**config.mk**
```make
export PLATFORM = ihp-sg13g2
export DESIGN_NAME = sprite_overlay_mux
export DESIGN_NICKNAME = d
export VERILOG_FILES = /design/src/rtl/vga_pkg.sv /design/src/rtl/pipe_delay.sv /design/src/rtl/sprite_overlay_mux.sv
export SDC_FILE = /design/constraint.sdc
export NUM_CORES = 1
export LEC_CHECK = 0
export ABC_AREA = 1
export BUFFER_PORTS_ARGS = -buffer_cell sg13g2_buf_2
export CORE_MARGIN = 18
export CORE_UTILIZATION = 36
export DETAILED_ROUTE_END_ITERATION = 16
export GPL_ROUTABILITY_DRIVEN = 0
export PLACE_DENSITY = 0.53
export SLEW_MARGIN = 20
export SYNTH_ARGS = -nofsm -noshare
export SYNTH_HDL_FRONTEND = slang
export SYNTH_SLANG_ARGS = --single-unit
```
**constraint.sdc**
```tcl
create_clock -name clk -period 2 [get_ports clk]
set_input_delay 0.1 -clock clk [delete_from_list [all_inputs] [get_ports clk]]
set_output_delay 0.1 -clock clk [all_outputs]
set_load 0.02 [all_outputs]
```
**src/rtl/vga_pkg.sv**
```systemverilog
`default_nettype none
// ============================================================================
// Module  : vga_pkg
// Purpose : Shared VGA constants and packed-field slice helpers.
// Revision: 1.0 - initial release
// ============================================================================

`ifndef VGA_PKG_MACROS
`define VGA_PKG_MACROS
// Field idx of width w inside a flat packed vector.
`define VGA_FIELD(vec, idx, w) vec[(idx)*(w) +: (w)]
`endif

package vga_pkg;
    localparam logic [11:0] KEY_DEFAULT   = 12'hFFF;
    localparam int          H_VISIBLE     = 640;
    localparam int          V_VISIBLE     = 480;
    localparam int          ROW_W_DEFAULT = 6;
    localparam int          COL_W_DEFAULT = 8;
    localparam int          COORD_W       = 10;
    localparam int          COLOR_W       = 12;
endpackage

`default_nettype wire

```
**src/rtl/pipe_delay.sv**
```systemverilog
`default_nettype none
// ============================================================================
// Module  : pipe_delay
// Purpose : DEPTH-stage register delay line, synchronous reset to zero.
// Revision: 1.0 - initial release
// ============================================================================

module pipe_delay #(
    parameter int WIDTH = 1,
    parameter int DEPTH = 1
) (
    input  logic             clk,
    input  logic             rst,
    input  logic [WIDTH-1:0] i_data,
    output logic [WIDTH-1:0] o_data
);

    logic [WIDTH-1:0] r_stage [DEPTH];

    always_ff @(posedge clk) begin
        if (rst) begin
            for (int k = 0; k < DEPTH; k++) begin
                r_stage[k] <= '0;
            end
        end else begin
            r_stage[0] <= i_data;
            for (int k = 1; k < DEPTH; k++) begin
                r_stage[k] <= r_stage[k-1];
            end
        end
    end

    assign o_data = r_stage[DEPTH-1];

endmodule

`default_nettype wire

```
**src/rtl/sprite_overlay_mux.sv**
```systemverilog
`default_nettype none
// ============================================================================
// Module  : sprite_overlay_mux
// Purpose : Frame-latched multi-sprite compositor with colour keying,
//           fixed priority and overlap detection.
// Revision: 1.0 - initial release
// ============================================================================

module sprite_overlay_mux
    import vga_pkg::*;
#(
    parameter int          N_SPR        = 4,
    parameter int          ROW_W        = ROW_W_DEFAULT,
    parameter int          COL_W        = COL_W_DEFAULT,
    parameter int          ROM_LAT      = 1,
    parameter logic [11:0] KEY          = KEY_DEFAULT,
    parameter int          V_LATCH      = V_VISIBLE,
    parameter int          BLINK_FRAMES = 30
) (
    input  logic                       clk,
    input  logic                       rst,
    input  logic                       bright,
    input  logic [9:0]                 hCount,
    input  logic [9:0]                 vCount,
    input  logic [11:0]                background,
    input  logic [N_SPR*10-1:0]        pos_x,
    input  logic [N_SPR*10-1:0]        pos_y,
    input  logic [N_SPR*(COL_W+1)-1:0] size_w,
    input  logic [N_SPR*(ROW_W+1)-1:0] size_h,
    input  logic [N_SPR-1:0]           en,
    input  logic [N_SPR-1:0]           blink,
    output logic [N_SPR*ROW_W-1:0]     rom_row,
    output logic [N_SPR*COL_W-1:0]     rom_col,
    input  logic [N_SPR*12-1:0]        rom_color,
    output logic [11:0]                rgb,
    output logic [N_SPR-1:0]           sprite_hit,
    output logic                       collision
);

    localparam int c_FC_W   = (BLINK_FRAMES > 1) ? $clog2(BLINK_FRAMES) : 1;
    localparam int c_PIPE_W = N_SPR + 1 + 12;

    logic [9:0]       r_sh_x     [N_SPR];
    logic [9:0]       r_sh_y     [N_SPR];
    logic [COL_W:0]   r_sh_w     [N_SPR];
    logic [ROW_W:0]   r_sh_h     [N_SPR];
    logic [N_SPR-1:0] r_sh_en;
    logic [N_SPR-1:0] r_sh_blink;
    logic [c_FC_W-1:0] r_frame_cnt;
    logic             r_phase;

    logic             w_frame_evt;
    logic [N_SPR-1:0] w_on;

    assign w_frame_evt = (hCount == 10'd0) && (vCount == 10'(V_LATCH));

    // Shadow registers and blink phase only move on the frame event.
    always_ff @(posedge clk) begin
        if (rst) begin
            for (int i = 0; i < N_SPR; i++) begin
                r_sh_x[i] <= '0;
                r_sh_y[i] <= '0;
                r_sh_w[i] <= '0;
                r_sh_h[i] <= '0;
            end
            r_sh_en     <= '0;
            r_sh_blink  <= '0;
            r_frame_cnt <= '0;
            r_phase     <= 1'b1;
        end else if (w_frame_evt) begin
            for (int i = 0; i < N_SPR; i++) begin
                r_sh_x[i] <= `VGA_FIELD(pos_x, i, 10);
                r_sh_y[i] <= `VGA_FIELD(pos_y, i, 10);
                r_sh_w[i] <= `VGA_FIELD(size_w, i, COL_W+1);
                r_sh_h[i] <= `VGA_FIELD(size_h, i, ROW_W+1);
            end
            r_sh_en    <= en;
            r_sh_blink <= blink;
            if (r_frame_cnt == c_FC_W'(BLINK_FRAMES - 1)) begin
                r_frame_cnt <= '0;
                r_phase     <= ~r_phase;
            end else begin
                r_frame_cnt <= r_frame_cnt + 1'b1;
            end
        end
    end

    // 11-bit window bounds so x+w never wraps back onto the left edge.
    for (genvar i = 0; i < N_SPR; i++) begin : g_win
        logic [10:0] w_h;
        logic [10:0] w_v;
        logic [10:0] w_x_end;
        logic [10:0] w_y_end;

        assign w_h     = {1'b0, hCount};
        assign w_v     = {1'b0, vCount};
        assign w_x_end = {1'b0, r_sh_x[i]} + 11'(r_sh_w[i]);
        assign w_y_end = {1'b0, r_sh_y[i]} + 11'(r_sh_h[i]);

        assign w_on[i] = r_sh_en[i] && (r_phase || !r_sh_blink[i])
                      && (w_h >= {1'b0, r_sh_x[i]}) && (w_h < w_x_end)
                      && (w_v >= {1'b0, r_sh_y[i]}) && (w_v < w_y_end);

        assign `VGA_FIELD(rom_row, i, ROW_W) = w_on[i] ? ROW_W'(vCount - r_sh_y[i]) : '0;
        assign `VGA_FIELD(rom_col, i, COL_W) = w_on[i] ? COL_W'(hCount - r_sh_x[i]) : '0;
    end

    logic [N_SPR-1:0] w_on_d;
    logic             w_bright_d;
    logic [11:0]      w_bg_d;

    pipe_delay #(
        .WIDTH (c_PIPE_W),
        .DEPTH (ROM_LAT)
    ) u_align (
        .clk    (clk),
        .rst    (rst),
        .i_data ({w_on, bright, background}),
        .o_data ({w_on_d, w_bright_d, w_bg_d})
    );

    logic [N_SPR-1:0] w_op;
    logic [11:0]      w_pix;
    logic             w_seen;
    logic             w_multi;

    // Descending scan so the lowest opaque index is the last to write w_pix.
    always_comb begin
        w_op    = '0;
        w_pix   = w_bg_d;
        w_seen  = 1'b0;
        w_multi = 1'b0;
        for (int i = N_SPR - 1; i >= 0; i--) begin
            w_op[i] = w_on_d[i] && (`VGA_FIELD(rom_color, i, 12) != KEY);
            if (w_op[i]) begin
                w_pix   = `VGA_FIELD(rom_color, i, 12);
                w_multi = w_multi | w_seen;
                w_seen  = 1'b1;
            end
        end
    end

    always_ff @(posedge clk) begin
        if (rst || !w_bright_d) begin
            rgb        <= '0;
            sprite_hit <= '0;
            collision  <= 1'b0;
        end else begin
            rgb        <= w_pix;
            sprite_hit <= w_op;
            collision  <= w_multi;
        end
    end

endmodule

`default_nettype wire
```
======== After elaboration in Yosys (flattened, before gate mapping) ========
Memories as Yosys holds them, arrays and structs flattened.
Index checks and enable logic that the tools add are counted.
storage, ports and cells
  bits in registers ....................... 31
  memory bits (writable) .................. 161
  bits of input ports ..................... 235
  output and inout port bits .............. 73
  word-level logic and storage cells ...... 151
  memories ................................ 5
memory list
  memory           words  bits a word  rd ports  clocked after memory_dff  write ports  line                      source
  r_sh_x           4      10           4         0                         4            sprite_overlay_mux.sv:43  logic [9:0] r_sh_x [N_SPR];
  r_sh_y           4      10           4         0                         4            sprite_overlay_mux.sv:44  logic [9:0] r_sh_y [N_SPR];
  r_sh_w           4      9            4         0                         4            sprite_overlay_mux.sv:45  logic [COL_W:0] r_sh_w [N_SPR];
  r_sh_h           4      7            4         0                         4            sprite_overlay_mux.sv:46  logic [ROW_W:0] r_sh_h [N_SPR];
  u_align.r_stage  1      17           1         0                         1            pipe_delay.sv:18          logic [WIDTH-1:0] r_stage [DEPTH];
cells by class
  add/sub/neg operators ................... 17
  order comparisons ....................... 16
  equality and inequality tests ........... 6
  multiplexer cells ....................... 43
  bitwise operators ....................... 19
  reductions and logical operators ........ 38
operator list
  operator                number
  $lt A10 B11 Y1          8
  $ge A10 B10 Y1          8
  $mux W10                8
  $mux W12                4
  $ne A12 B12 Y1 const B  4
  $add A10 B7 Y11         4
  $add A10 B9 Y11         4
  $mux W9                 4
  $mux W8                 4
  $sub A8 B8 Y8           4
  $mux W7                 4
  $logic_and A1 B1 Y1     25
  $mux W6                 4
  $sub A6 B6 Y6           4
  $or A1 B1 Y1            18
  $mux W17                1
  $reduce_or A17 Y1       1
  $mux W1                 13
  $eq A10 B9 Y1 const B   1
  $logic_not A10 Y1       1
  $add A5 B1 Y5 const B   1
  $eq A5 B5 Y1 const B    1
  $logic_not A1 Y1        5
  $logic_or A1 B1 Y1      5
  3 further kinds         3

======== Depth between registers and ports, before layout ========
Gate-level depths: netlist of run 1.
  word-level depth ........................ 8
  depth in mapped cells ................... 24
  mapped depth without buffers ............ 21

======== By module ========
Synthesis of run 1 repeated with hierarchy kept, for this count alone.
unflattened totals
  cells, all modules ...................... 2202
  area, all modules ....................... 26892.6 um^2
modules (own cells, without submodules)
  module              times used  cells each  area each (um^2)
  sprite_overlay_mux  1           2148        25709.6
  pipe_delay          1           54          1183.0

======== Worst setup path after synthesis of run 1 ========
No wires, ideal clock.
  path type ............................... flip-flop to output port
  from .................................... mem r_sh_y[3][1] (netlist: r_sh_y[0][31])
  to ...................................... out rom_col[24]
  arrival time ............................ 1682 ps
  path slack .............................. 218 ps
  cell stages (with the launch flop) ...... 19
  path buffers ............................ 3
  cells stage by stage .................... dfrbpq_1 -> buf_8 -> nor2_2 -> o21ai_1 -> nand2_2 -> nand3_1 -> nand3_1 -> nand3_1 -> nand3_1 -> nand2_2 -> nand3_1 -> xnor2_1 -> a21oi_1 -> nand2_1 -> nand2_1 -> nand2_2 -> buf_4 -> buf_16 -> nor3_1
RTL lines
  element      line                      source
  from (decl)  sprite_overlay_mux.sv:44
  to (decl)    sprite_overlay_mux.sv:33  output logic [N_SPR*COL_W-1:0] rom_col,

==> results of run 1 <==
==> per-stage QoR <==
step | total power (W) | TNS, ns | worst slack (ns)
after global placement | 0.00590 | -3.39 | -0.208
after detailed placement | 0.00590 | -4.38 | -0.249
after CTS | 0.00980 | -17.02 | -0.373
final | 0.00974 | -14.20 | -0.323
after global routing | 0.0100 | -27.47 | -0.572
after floorplan | 0.00558 | 0 | 0.218
==> state kept, by name, indices dropped and copies added (netlist names), 5 cells and up <==
signal           count
r_sh_y              40
r_sh_h              28
r_sh_w              36
r_frame_cnt          5
rgb                 12
r_sh_x              40
u_align.r_stage     17
==> layer usage <==
metal | global-route usage | up-vias
Metal5 | 0 | -
Metal4 | 0.000415 | 2
Metal3 | 0.162 | 245
Metal2 | 0.232 | 6596
Metal1 | - | 8312
==> layout make-up <==
class | instances | area, um^2
Tie cell | 192 | 1390
Multi-Input combinational cell | 1495 | 14100
Sequential cell | 192 | 9450
Fill cell | 4255 | 33900
Clock buffer | 49 | 1500
Inverter | 261 | 1430
Timing Repair Buffer | 785 | 8850
==> how the worst min path moves through the flow <==
stage,startpoint,to,slack (ns),cells past startpoint
after floorplan,background[0],u_align.r_stage[0][0]$_SDFF_PP0_,0.19,1
after global placement,background[5],u_align.r_stage[0][5]$_SDFF_PP0_,0.26,2
after detailed placement,background[9],u_align.r_stage[0][9]$_SDFF_PP0_,0.26,2
after CTS,rom_color[10],rgb[10]$_SDFF_PP0_,0.008,5
after global routing,rom_color[10],rgb[10]$_SDFF_PP0_,0.02,5
final,rom_color[10],rgb[10]$_SDFF_PP0_,0.05,5
==> worst max-delay path: stages, from the launching register on <==
cell and delay [ns]:
dfrbpq_2 0.20, xor2_1 0.12, nor2_1 0.08, a21oi_1 0.06, nor2b_1 0.07, a21oi_1 0.06, nor2_1 0.07, a21oi_1 0.06
o21ai_1 0.16, nand2_1 0.10, nand2_2 0.06, nand2_2 0.06, nand3_1 0.06, nand2_1 0.07, a21oi_1 0.10, nand2_2 0.14
buf_8 0.13, nor3_2 0.12, buf_2 0.13
==> power by group <==
| part | internal [W] | switching (W) |
|---|---|---|
| Sequential | 0.00521 | 0.00000335 |
| Combinational | 0.000486 | 0.000403 |
| Clock | 0.00238 | 0.00125 |
==> cell families (layout without fill, tap and decap cells) <==
family | count (synthesis) | in the layout | synth area share
buffers and inverters | 388 | 1095 | 0.108
multiplexers | 1 | 1 | 0.000705
other | 1 | 192 | 0.000282
XOR/XNOR | 127 | 127 | 0.0716
AND/OR/NAND/NOR | 979 | 979 | 0.312
AO/OA/AOI/OAI | 388 | 388 | 0.142
flip-flops | 192 | 192 | 0.365
==> what timing repair did <==
item | 4_1_cts | 5_1_grt
pin swaps | 71 | 69
hold buffers | 187 | 0
setup buffers | 85 | 27
hold endpoints to repair | 178 | 0
gates resized for setup | 116 | 63
endpoints found under the setup margin | 57 | 59
==> layout by cell type (no fill, tap or decap), drive strengths merged <==
cell	n
tiehi	192
a22oi	13
a21oi	112
and2	2
a21o	26
nand3b	11
nor2b	51
nor3	58
dfrbpq	192
nand2	536
nand3	109
xor2	40
mux2	1
or2	2
dlygate4sd3	187
buf	647
o21ai	234
inv	261
nand2b	38
nor2	149
nor4	5
xnor2	87
a221oi	3
or3	1
nand4	17
==> flow_metrics.env, run 1 <==
export IMPL_htree_levels=5
export IMPL_crit_fanout=8
export IMPL_wl_metal3_um=31600
export IMPL_peakVddDrop_mv=16.7
export IMPL_yosys_warnings=1
export IMPL_finalCriticalPeriod_ns=2.32
export IMPL_slew_viol_final=0
export IMPL_ant_nets=0
export IMPL_cts_tree="done"
export IMPL_cp_end_kind="output pin"
export IMPL_r2r_start="r_sh_x[3][1]$_SDFFCE_PN0P_"
export IMPL_violations="fanout limit, setup timing"
export IMPL_core_um2=70600
export IMPL_grt_first_pass_wirelength_um=105000
export IMPL_vias=15200
export IMPL_drv_fanout=1
export IMPL_start_util=0.365
export IMPL_grt_usage=0.0969
export IMPL_grt_overflow=0
export IMPL_synth_most_common_cell="nand2_1"
export IMPL_clk_latency_ns=0.39
export IMPL_fin_area_um2=36700
export IMPL_fmax_mhz=431
export IMPL_yosys_top_cells_area="dfrbpq_1 37%, nand2_1 14%, o21ai_1 8.2%"
export IMPL_hold_class="input port to flip-flop"
export IMPL_ff2ff_setup_slack_ns=0.13
export IMPL_num_rows=70
export IMPL_slew_headroom=0.886
export IMPL_grt_antenna_before_repair=0
export IMPL_yosysSeqAreaShare=0.365
export IMPL_taps=0
export IMPL_setup_ws_ns=-0.323
export IMPL_first_pass_iters=5
export IMPL_drtIter0Drc=707
export IMPL_nets=3211
export IMPL_postPlaceCellArea_um2=30500
export IMPL_synth_top_area_frac=0.365
export IMPL_finalHoldViolCount=0
export IMPL_cp_start_kind="flip-flop"
export IMPL_port_buffers=307
export IMPL_cp_arrival_ns=2.22
export IMPL_holdWs_ns=0.0531
export IMPL_vias_per_cell=5.10
export IMPL_power_density_nw_per_um2=265
export IMPL_required_ns=1.90
export IMPL_mappedNetlistArea_um2=25800
export IMPL_grt_pass1_vias=15800
export IMPL_wl_metal2_um=36400
export IMPL_setup_violations=56
export IMPL_dpl_cell_count=2642
export IMPL_startpoint="r_sh_x[3][1]$_SDFFCE_PN0P_"
export IMPL_n_antenna_cell=0
export IMPL_fin_crit_sh=1.16
export IMPL_grt_max_degree=17
export IMPL_cts_clk_slew_worst_paths_ns=0.03
export IMPL_worst_setup_path_type="flip-flop to output pin"
export IMPL_dieWidth_um=303
export IMPL_cts_buffer_depth=3
export IMPL_utilization=0.520
export IMPL_drc=0
export IMPL_die_h_um=303
export IMPL_outcome="finished with violations"
export IMPL_dp_hpwl_um=55600
export IMPL_max_cap_violations=0
export IMPL_ys_ff_latch=192
export IMPL_rr_endpoint="u_align.r_stage[0][16]$_SDFF_PP0_"
export IMPL_dieArea_um2=92100
export IMPL_rsz0062_at_grt="yes"
export IMPL_io_pins=308
export IMPL_cts_buffers=49
export IMPL_cts_sinks=192
export IMPL_top_layer_used="Metal5"
export IMPL_fin_skew_ns=0.00893
export IMPL_synth_area_per_cell_um2=12.4
export IMPL_drive_above_1_share=0.215
export IMPL_root_buffer="buf_8"
export IMPL_areaGrowthSynthToFinish_pct=42.5
export IMPL_cp_endpoint="rom_col[29]"
export IMPL_synth_common_cells="499 x nand2_1, 258 x inv_1, 234 x o21ai_1"
export IMPL_layoutNonFillerInstCount=2974
export IMPL_worst_pin_slew_ns=0.285
export IMPL_reg2regPathDepth=17
export IMPL_yosys_area_top_type="dfrbpq_1"
export IMPL_wl_per_cell_um=23.4
export IMPL_synthFlopType="dfrbpq_1"
export IMPL_synth_cell_type_count=35
export IMPL_drt_total_wl_um=69500
export IMPL_route_metal4_wl_um=1530
export IMPL_syn_inst=2076
export IMPL_total_leakage_power_nw=2350
Note: power is estimated with default switching activity, not from simulation.
==> run 2: changes to the inputs <==
--- a/config.mk
+++ b/config.mk
@@ -12,6 +12,7 @@
 export DETAILED_ROUTE_END_ITERATION = 16
 export GPL_ROUTABILITY_DRIVEN = 0
 export PLACE_DENSITY = 0.53
+export REMOVE_ABC_BUFFERS = 1
 export SLEW_MARGIN = 20
 export SYNTH_ARGS = -nofsm -noshare
 export SYNTH_HDL_FRONTEND = slang
==> flow_metrics.env, run 2 (synthesis results as in run 1) <==
export IMPL_drive_above_1_share=0.199
export IMPL_cp_start_kind="flip-flop"
export IMPL_core_um2=70600
export IMPL_p_int_w=0.00809
export IMPL_first_pass_iters=4
export IMPL_die_h_um=303
export IMPL_comb_power_share=0.092
export IMPL_cts_clk_slew_worst_paths_ns=0.03
export IMPL_drc=0
export IMPL_cts_tree="done"
export IMPL_rr_endpoint="u_align.r_stage[0][13]$_SDFF_PP0_"
export IMPL_fmax_mhz=423
export IMPL_slew_headroom=0.873
export IMPL_cp_arrival_ns=2.26
export IMPL_power_density_nw_per_um2=265
export IMPL_areaGrowthSynthToFinish_pct=43.0
export IMPL_htree_levels=5
export IMPL_taps=0
export IMPL_finalHoldViolCount=0
export IMPL_grt_overflow=0
export IMPL_finalCriticalPeriod_ns=2.36
export IMPL_cts_buffers=49
export IMPL_worst_pin_slew_ns=0.319
export IMPL_rsz0062_at_grt="yes"
export IMPL_power_frac_seq=0.535
export IMPL_max_cap_violations=0
export IMPL_switching_share=0.170
export IMPL_io_pins=308
export IMPL_outcome="finished with violations"
export IMPL_cp_end_kind="output pin"
export IMPL_grt_max_degree=17
export IMPL_n_antenna_cell=0
export IMPL_dieWidth_um=303
export IMPL_ant_nets=0
export IMPL_postPlaceCellArea_um2=30600
export IMPL_seq_area_um2=9440
export IMPL_whs_endpoint="rgb[9]$_SDFF_PP0_"
export IMPL_clk_latency_ns=0.39
export IMPL_required_ns=1.90
export IMPL_setup_ws_ns=-0.362
export IMPL_cts_sinks=192
export IMPL_dieArea_um2=92100
export IMPL_dp_hpwl_um=55300
export IMPL_fin_skew_ns=0.00711
export IMPL_vias_per_cell=5.03
export IMPL_peakVddDrop_mv=10.9
export IMPL_grt_antenna_before_repair=0
export IMPL_nets=3254
export IMPL_drv_fanout=1
export IMPL_slew_viol_final=0
export IMPL_crit_fanout=7
export IMPL_grt_pass1_vias=15200
export IMPL_fill_cells=4206
export IMPL_p_clk_frac=0.373
export IMPL_utilization=0.522
export IMPL_setup_violations=56
export IMPL_port_buffers=307
export IMPL_drt_total_wl_um=69300
export IMPL_layoutNonFillerInstCount=3017
export IMPL_vias=15200
export IMPL_hold_class="input port to flip-flop"
export IMPL_hold_start="rom_color[21]"
export IMPL_start_util=0.365
export IMPL_switchingPower_w=0.00165
export IMPL_holdPathStages=4
export IMPL_reg_largest_list="r_sh_x: 40 flops, r_sh_y: 40 flops, r_sh_w: 36 flops"
export IMPL_root_buffer="buf_8"
export IMPL_r2r_start="r_sh_y[0][0]$_SDFFCE_PN0P_"
export IMPL_startpoint="r_sh_y[0][10]$_SDFFCE_PN0P_"
export IMPL_layout_commonest_cell="nand2_1"
export IMPL_holdWs_ns=0.0619
export IMPL_grt_first_pass_wirelength_um=104000
export IMPL_fin_crit_sh=1.18
export IMPL_violations="fanout limit, setup timing"
export IMPL_multi_input_area_um2=14000
export IMPL_num_rows=70
export IMPL_final_cell_mix="477 x nand2_1, 329 x buf_2, 262 x buf_1"
export IMPL_worst_setup_path_type="flip-flop to output pin"
export IMPL_grt_usage=0.0962
export IMPL_cts_buffer_depth=3
export IMPL_power_total_w=0.00975
export IMPL_reg2regPathDepth=22
export IMPL_fin_area_um2=36800
export IMPL_drtIter0Drc=715
export IMPL_total_leakage_power_nw=2340
export IMPL_ff2ff_setup_slack_ns=0.13
export IMPL_wl_per_cell_um=23.0
export IMPL_dpl_cell_count=2667
[run 2: worst max-delay path: stages, from the launching register on]
cell and delay (ns):
dfrbpq_2 0.18, buf_1 0.06, buf_1 0.07, nand2_1 0.09, nand2_1 0.07, o21ai_1 0.07
nand2_1 0.07, o21ai_1 0.07, nand2_1 0.08, o21ai_1 0.09, a21oi_2 0.14, a21oi_1 0.11
o21ai_1 0.08, nand2_1 0.04, nand3_1 0.09, nor2_1 0.09, nand2_2 0.12, buf_8 0.13
nor3_2 0.10, buf_2 0.13
[run 2: worst max path at each step]
stage,endpoint,slack [ns],cells after the start
floorplan,r_frame_cnt[4]$_SDFFE_PP0P_,-1.88,7
global route,rom_row[6],-0.63,20
finish,rom_row[8],-0.36,19
CTS,rom_col[6],-0.44,18
detailed placement,rom_row[5],-0.32,19
global placement,rom_row[5],-0.32,19
[run 2: metal layers]
metal / up-vias / wire (um) / GRT usage
Metal3: 294 / 29200 / 0.149
Metal1: 8422 / - / -
Metal4: 0 / 1650 / 0.000415
Metal5: - / 0 / 0
Metal2: 6469 / 38400 / 0.245
[run 2: what timing repair did]
action / 4_1_cts / 5_1_grt
setup buffers: 99 / 18
resized for setup: 99 / 49
hold buffers: 193 / 0
setup endpoints to repair: 59 / 60
pin swaps: 66 / 65
hold endpoints to repair: 179 / 0
[run 2: power groups by stage]
stage | sequential (W) | combinational, W | clock [W]
6_report | 0.00522 | 0.000897 | 0.00363
5_1_grt | 0.00521 | 0.000976 | 0.00387
4_1_cts | 0.00521 | 0.000883 | 0.00370
3_5_place_dp | 0.00526 | 0.000619 | 0
3_3_place_gp | 0.00526 | 0.000615 | 0
2_1_floorplan | 0.00526 | 0.000269 | 0
[run 2: through the flow]
step                setup TNS [ns]  setup slack [ns]
CTS                         -21.16            -0.438
global placement             -5.20            -0.316
global route                -31.75            -0.632
detailed placement           -7.02            -0.317
finish                      -17.08            -0.362
floorplan                  -287.32             -1.88
[run 2: layout make-up]
type | count | share of cell area
tie | 192 | 0.0378
timing repair buffer | 828 | 0.246
clock buffer | 49 | 0.0408
sequential | 192 | 0.256
inverter | 261 | 0.0389
multi-input combinational | 1495 | 0.380
